`config.mk`:
```
export PLATFORM = asap7
export DESIGN_NAME = reorder_buffer
export DESIGN_NICKNAME = d
export VERILOG_FILES = /design/src/rtl/reorder_buffer.sv
export SDC_FILE = /design/constraint.sdc
export NUM_CORES = 2
export LEC_CHECK = 0
export ABC_AREA = 1
export BUFFER_PORTS_ARGS = -buffer_cell BUFx2_ASAP7_75t_R
export CAP_MARGIN = 20
export CORE_ASPECT_RATIO = 1.25
export CORE_UTILIZATION = 35
export CORNER = TC
export DETAILED_ROUTE_END_ITERATION = 16
export GPL_ROUTABILITY_DRIVEN = 0
export HOLD_SLACK_MARGIN = 3.0
export SLEW_MARGIN = 5
export SYNTH_ARGS = -nofsm -noshare
export SYNTH_HDL_FRONTEND = slang
export SYNTH_SLANG_ARGS = --single-unit
```
`constraint.sdc`:
```
# times in ps, capacitances in fF
create_clock -name clk -period 880 [get_ports clk]
set_input_delay 44 -clock clk [delete_from_list [all_inputs] [get_ports clk]]
set_output_delay 44 -clock clk [all_outputs]
set_load 1 [all_outputs]
```
`src/rtl/reorder_buffer.sv`:
```
// Circular reorder buffer: tag allocation, CDB capture, operand queries, in-order commit and flush.
// Optional build macro ROB_CDB_BYPASS_EN: queries also forward a same-cycle CDB hit (CDBA priority).
module reorder_buffer #(
    parameter int unsigned ROB_SIZE_LOG = 4
) (
    input  logic                    clk,
    input  logic                    rst,
    input  logic                    rdy,
    input  logic                    iss_sgn,
    input  logic [1:0]              iss_kind,
    input  logic                    iss_ready,
    input  logic [31:0]             iss_value,
    input  logic [4:0]              iss_dest,
    input  logic                    iss_jumped,
    input  logic [31:0]             iss_jumpto,
    output logic [ROB_SIZE_LOG-1:0] rob_name,
    output logic                    rob_full,
    input  logic                    cdba_sgn,
    input  logic [31:0]             cdba_result,
    input  logic [ROB_SIZE_LOG-1:0] cdba_rob_name,
    input  logic                    cdbd_sgn,
    input  logic [31:0]             cdbd_result,
    input  logic [ROB_SIZE_LOG-1:0] cdbd_rob_name,
    input  logic [ROB_SIZE_LOG-1:0] qry1_name,
    input  logic [ROB_SIZE_LOG-1:0] qry2_name,
    output logic                    qry1_rdy,
    output logic                    qry2_rdy,
    output logic [31:0]             qry1_val,
    output logic [31:0]             qry2_val,
    output logic                    cmt_sgn,
    output logic [4:0]              cmt_dest,
    output logic [31:0]             cmt_value,
    output logic [ROB_SIZE_LOG-1:0] cmt_rob_name,
    output logic                    st_cmt_sgn,
    output logic [3:0]              st_cmt_lsb,
    output logic                    clear_sgn,
    output logic [31:0]             clear_pc
);
    localparam int unsigned SIZE = 1 << ROB_SIZE_LOG;
    localparam int unsigned CW   = ROB_SIZE_LOG + 1;
    localparam logic [1:0] K_REG = 2'd0, K_BR = 2'd1, K_ST = 2'd2, K_JALR = 2'd3;

    logic [SIZE-1:0]         r_busy, r_ready, r_taken, r_jumped;
    logic [1:0]              r_kind   [SIZE];
    logic [31:0]             r_value  [SIZE];
    logic [31:0]             r_jumpto [SIZE];
    logic [4:0]              r_dest   [SIZE];
    logic [ROB_SIZE_LOG-1:0] r_head, r_tail;
    logic [CW-1:0]           r_count;

    logic                    r_cmt_sgn, r_st_cmt_sgn, r_clear_sgn;
    logic [4:0]              r_cmt_dest;
    logic [31:0]             r_cmt_value, r_clear_pc;
    logic [ROB_SIZE_LOG-1:0] r_cmt_rob_name;
    logic [3:0]              r_st_cmt_lsb;

    logic                    w_live, w_cmt, w_mispredict, w_flush, w_iss;
    logic [SIZE-1:0]         w_hit_a, w_hit_d;

    // Inputs arriving while the flush pulse is out belong to squashed instructions.
    assign w_live       = ~r_clear_sgn;
    assign w_cmt        = r_busy[r_head] & r_ready[r_head];
    assign w_mispredict = (r_kind[r_head] == K_BR) & (r_taken[r_head] != r_jumped[r_head]);
    assign w_flush      = w_cmt & ((r_kind[r_head] == K_JALR) | w_mispredict);
    assign w_iss        = iss_sgn & w_live & ((r_count != CW'(SIZE)) | w_cmt);

    always_comb begin
        w_hit_a = '0;
        w_hit_d = '0;
        for (int unsigned i = 0; i < SIZE; i++) begin
            if (w_live && r_busy[i] && !r_ready[i]) begin
                if (cdba_sgn && cdba_rob_name == ROB_SIZE_LOG'(i))
                    w_hit_a[i] = 1'b1;
                else if (cdbd_sgn && cdbd_rob_name == ROB_SIZE_LOG'(i))
                    w_hit_d[i] = 1'b1;
            end
        end
    end

    always_ff @(posedge clk) begin
        if (rst) begin
            r_busy         <= '0;
            r_ready        <= '0;
            r_head         <= '0;
            r_tail         <= '0;
            r_count        <= '0;
            r_cmt_sgn      <= 1'b0;
            r_st_cmt_sgn   <= 1'b0;
            r_clear_sgn    <= 1'b0;
            r_cmt_dest     <= '0;
            r_cmt_value    <= '0;
            r_cmt_rob_name <= '0;
            r_st_cmt_lsb   <= '0;
            r_clear_pc     <= '0;
        end else if (rdy) begin
            r_cmt_sgn    <= 1'b0;
            r_st_cmt_sgn <= 1'b0;
            r_clear_sgn  <= 1'b0;

            // Result capture: branch keeps its value and records the outcome, JALR records its target.
            for (int unsigned i = 0; i < SIZE; i++) begin
                if (w_hit_a[i] || w_hit_d[i]) begin
                    r_ready[i] <= 1'b1;
                    case (r_kind[i])
                        K_REG:   r_value[i]  <= w_hit_a[i] ? cdba_result : cdbd_result;
                        K_BR:    r_taken[i]  <= w_hit_a[i] ? cdba_result[0] : cdbd_result[0];
                        K_JALR:  r_jumpto[i] <= w_hit_a[i] ? cdba_result : cdbd_result;
                        default: ;
                    endcase
                end
            end

            if (w_cmt) begin
                r_busy[r_head]  <= 1'b0;
                r_ready[r_head] <= 1'b0;
                r_head          <= r_head + ROB_SIZE_LOG'(1);
                case (r_kind[r_head])
                    K_REG: begin
                        r_cmt_sgn      <= 1'b1;
                        r_cmt_dest     <= r_dest[r_head];
                        r_cmt_value    <= r_value[r_head];
                        r_cmt_rob_name <= r_head;
                    end
                    K_ST: begin
                        r_st_cmt_sgn <= 1'b1;
                        r_st_cmt_lsb <= r_dest[r_head][3:0];
                    end
                    K_JALR: begin
                        r_cmt_sgn      <= 1'b1;
                        r_cmt_dest     <= r_dest[r_head];
                        r_cmt_value    <= r_value[r_head];
                        r_cmt_rob_name <= r_head;
                        r_clear_sgn    <= 1'b1;
                        r_clear_pc     <= r_jumpto[r_head];
                    end
                    default: begin
                        if (w_mispredict) begin
                            r_clear_sgn <= 1'b1;
                            r_clear_pc  <= r_jumpto[r_head];
                        end
                    end
                endcase
            end

            // Allocation follows commit so a full-buffer reuse of the head slot wins.
            if (w_iss) begin
                r_busy[r_tail]   <= 1'b1;
                r_ready[r_tail]  <= iss_ready;
                r_kind[r_tail]   <= iss_kind;
                r_value[r_tail]  <= iss_value;
                r_dest[r_tail]   <= iss_dest;
                r_jumped[r_tail] <= iss_jumped;
                r_jumpto[r_tail] <= iss_jumpto;
                r_taken[r_tail]  <= 1'b0;
                r_tail           <= r_tail + ROB_SIZE_LOG'(1);
            end

            if (w_flush) begin
                r_busy  <= '0;
                r_ready <= '0;
                r_head  <= '0;
                r_tail  <= '0;
                r_count <= '0;
            end else begin
                r_count <= r_count + CW'(w_iss) - CW'(w_cmt);
            end
        end
    end

    always_comb begin
        qry1_rdy = r_busy[qry1_name] & r_ready[qry1_name];
        qry1_val = r_busy[qry1_name] ? r_value[qry1_name] : 32'd0;
        qry2_rdy = r_busy[qry2_name] & r_ready[qry2_name];
        qry2_val = r_busy[qry2_name] ? r_value[qry2_name] : 32'd0;
`ifdef ROB_CDB_BYPASS_EN
        if (w_hit_a[qry1_name] || w_hit_d[qry1_name]) begin
            qry1_rdy = 1'b1;
            if (r_kind[qry1_name] == K_REG)
                qry1_val = w_hit_a[qry1_name] ? cdba_result : cdbd_result;
        end
        if (w_hit_a[qry2_name] || w_hit_d[qry2_name]) begin
            qry2_rdy = 1'b1;
            if (r_kind[qry2_name] == K_REG)
                qry2_val = w_hit_a[qry2_name] ? cdba_result : cdbd_result;
        end
`endif
    end

    assign rob_name     = r_tail;
    assign rob_full     = (r_count >= CW'(SIZE - 1));
    assign cmt_sgn      = r_cmt_sgn;
    assign cmt_dest     = r_cmt_dest;
    assign cmt_value    = r_cmt_value;
    assign cmt_rob_name = r_cmt_rob_name;
    assign st_cmt_sgn   = r_st_cmt_sgn;
    assign st_cmt_lsb   = r_st_cmt_lsb;
    assign clear_sgn    = r_clear_sgn;
    assign clear_pc     = r_clear_pc;
endmodule

```
==> impl_results.md <==
* Outcome: complete, but fails checks
* Failing checks: max-slew violations
* PortBufs at a little over 300
* RSZ-0062 raised after global routing: false
* Worst setup margin at ~110 ps
* Most common cell after layout, fill and taps aside: AO21x1
* CP startpoint kind: flip-flop
* Core Region at 4010 um2
* Syn Nets at about 13,000
* Simple-Gate Fraction of Synth Area at between 20 and 25%
* Most frequent cells in the layout: AO21x1 (2,406), OAI21x1 (1,350), DFFHQNx1 (1,293), NAND2x1 (1,157), NOR2x1 (1,130)
* Compound-Gate Fraction of Synth Area at between 30% and 40%
* Finish-stage setup viols at 0
* Yosys top cell area share at 26.8%
* First-pass GRT wire length at a little over 80,000 um
* Adder-cell share of the synthesized area at 0.0145%
* Max Cap Viol at 0
* Pwr Density at about 3200 nW/um2
* DRC Markers at 0
* Synth Cell Area at about 1400 um2
* Num CTS Buffers at between 70 and 80
* Final nets at 12,541
* Final hold vios at 0
* Pre-antenna DRT Iters at 6
* Pin count of the biggest net entering global routing at 82
* Fin Setup TNS at 0 ps
* Worst slew margin at -7.96%
* Share of cells above drive strength 1 at around 20%
* Tmin final at 773 ps
* Ys Warns at 1
* CTS Root Cell: BUFx16f
* # rows at 262
* Area grow syn2layout at 4.50%
* DIE AREA at 4290 um2
* GRT Total Usage at between 10% and 20%
* Vias at approximately 130k
* Synth top area cells: DFFHQNx1 (27%), AO21x1 (15%), OAI21x1 (11%)
* Area leader, netlist: DFFHQNx1
* Filler cells at slightly above 20,000
* Post-Place Cell Area at about 1400 um2
* Worst Hold Path Cells at 5
* Hold wc startpoint: iss_jumpto[19]
* Worst-Margin Slew at approximately 350 ps
* First DRT Iteration DRCs at 2,753
* Synth cell types at 39
* Io pins at between 300 and 400
* Reg2Reg Setup Slack at ~110 ps
* Clock latency on the worst-skew pair at about 120 ps
* Vias per inst at between 9 and 10
* Syn avg cell area at roughly 0.11 um2
* Wirelength per Cell at around 4.8 um
* Worst EP required at slightly below 1000 ps
* Clock skew at ~20 ps
* Worst Hold Class: in2reg
* Worst r2r src: r_head[3]
* LEAKAGE at around 1400 nW
* Post-synthesis xor/xnor area fraction at less than 1%
* Routed Antenna Nets at 0
* Placed wire-length estimate at around 43,000 um
* Synthesized flop and latch total at roughly 1,300
* Reg2Reg Depth at 16
* Max Freq at 1.29 GHz
* Chip width at 58.8 um
* Crit end category: flip-flop
* Final wirelength at around 63,000 um
* Crit path DAT at roughly 870 ps
* CTS tree: done
* Clock sink count at 1,297
* WHS Endpoint: r_jumpto[6][19]
* H-tree Lvls at 3
* Pre-CTS setup slack at between 150 and 200 ps
* Slew Viols, Final at 32
* Sequential share of the synthesized area at 26.8%
* Fin crit share at 87.9%
* Peak supply drop at approximately 2.3 mV
* Total grt overflow at 0
* Final Hold Slack at 22.9 ps
* Die H at 73.0 um
* Number of global-route vias before repair at between 90,000 and 100k
* Synth Instances at ~13,000
* Clock tree buffer depth at 3
* Initial Utilization at 35.2%
* Design Area, Final at 1480 um2
* Crit path max fanout at 30
* R2R Path End: r_value[3][30]
* Largest family of logic cells by synthesized area: compound AO/OA/AOI/OAI gates
* Critical path type: reg2reg
* Clock Pin Slew Worst Setup and Hold Paths at roughly 19 ps
* # resized after CTS at 0
* Diodes inserted at 0
cell families (layout without fill, tap and decap cells):
logic type | Yosys count | count (layout)
DFF | 1297 | 1297
AOI/OAI and AO/OA | 5322 | 5322
adders and majority gates | 1 | 1
and+or+nand+nor | 3634 | 3634
buffers and inverters | 2240 | 2178
xor gates and xnor gates | 7 | 7
critical path, stage by stage (launching register included):
cell	delay (ps)
DFFHQNx1	74
INVx1	33
NAND2x1	45
AOI21x1	29
NOR2x1	16
NAND2x1	30
NAND2x2	24
AOI21x1	68
BUFx6f	45
BUFx6f	32
NAND2x2	17
NOR2x2	50
NOR2x2	82
BUFx6f	48
NAND2x1	46
OAI21x1	17
BUFx2	26
worst max-delay path by stage:
| stage | from | to | slack (ps) | cells after the start |
|---|---|---|---|---|
| after floorplan | r_head[3] | r_value[11][10] | 407 | 15 |
| after CTS | r_head[3] | r_value[3][21] | 130 | 15 |
| after detailed placement | r_head[3] | r_value[11][12] | 152 | 16 |
| final | r_head[3] | r_value[3][30] | 107 | 16 |
| after global routing | r_head[1] | r_value[3][30] | 102 | 17 |
| after global placement | r_head[1] | r_value[11][12] | 127 | 16 |
sequential cells by signal (all words and copies together), names as in the netlist, 5 cells and up, named ones only:
name,cells
cmt_dest,5
clear_pc,32
r_taken,16
cmt_value,32
r_jumpto,512
r_busy,16
r_count,5
r_dest,80
r_kind,32
r_ready,16
r_value,512
r_jumped,16
synth_stat cells:
library cell  number
AO21x1          2409
OAI21x1         1350
DFFHQNx1        1297
NAND2x1         1157
NOR2x1          1130
BUFx2           1074
INVx1           1046
AND2x2           581
AOI21x1          556
OA21x2           549
NOR3x1           320
AO22x1           201
AND3x1           177
AO221x1          145
OR3x1            101
OR2x2             90
BUFx3             74
AOI22x1           39
AO32x1            35
NAND3x1           23
OA211x2           20
NAND2x2           18
OAI22x1           15
BUFx6f            12
OR4x1             12
AND4x1            11
NOR2x2            11
BUFx4f            10
BUFx4              8
INVx2              8
XOR2x2             6
BUFx5              5
NAND3x2            3
AOI211x1           2
INVx4              2
AO31x2             1
FAx1               1
INVx3              1
XNOR2x2            1
power breakdown:
group / leakage [nW] / internal (mW) / total [mW] / switching [mW]
logic: 1040 / 0.408 / 0.986 / 0.576
registers: 282 / 1.89 / 1.97 / 0.0775
clock network: 69.0 / 1.06 / 1.78 / 0.718
total: 1390 / 3.36 / 4.73 / 1.37
metrics by stage:
stage / instances / total power [mW] / utilization, %
2_1_floorplan: 12501 / 2.76 / -
3_3_place_gp: 12732 / 2.96 / 35.0
3_5_place_dp: 12733 / 2.96 / 35.0
4_1_cts: 13226 / 4.70 / 36.7
5_1_grt: 13227 / 4.79 / 36.8
6_report: 13227 / 4.73 / 36.8
final cells by class:
class	count	area [um2]	share of cell area, %
multi-input combinational	8964	898	60.9
sequential	1297	378	25.6
timing repair buffer	987	85.0	5.76
inverter	1057	47.0	3.19
clock buffer	114	41.0	2.78
tap	788	23.0	1.56
clock inverter	20	2.96	0.201
layer usage:
| metal | GRT usage [%] | routed length, um | vias up |
|---|---|---|---|
| M1 | - | - | 41705 |
| M2 | 33.0 | 18600 | 69986 |
| M3 | 34.9 | 30400 | 11667 |
| M4 | 7.32 | 9880 | 1955 |
| M5 | 6.72 | 4180 | 87 |
| M6 | 0.360 | 179 | 34 |
| M7 | 0.197 | 93 | - |
what timing repair did:
action                                 4_1_cts  5_1_grt
setup buffers                                0        0
hold buffers                               359        0
endpoints found under the hold margin      980        0
Power figures use the tool's default switching activity.
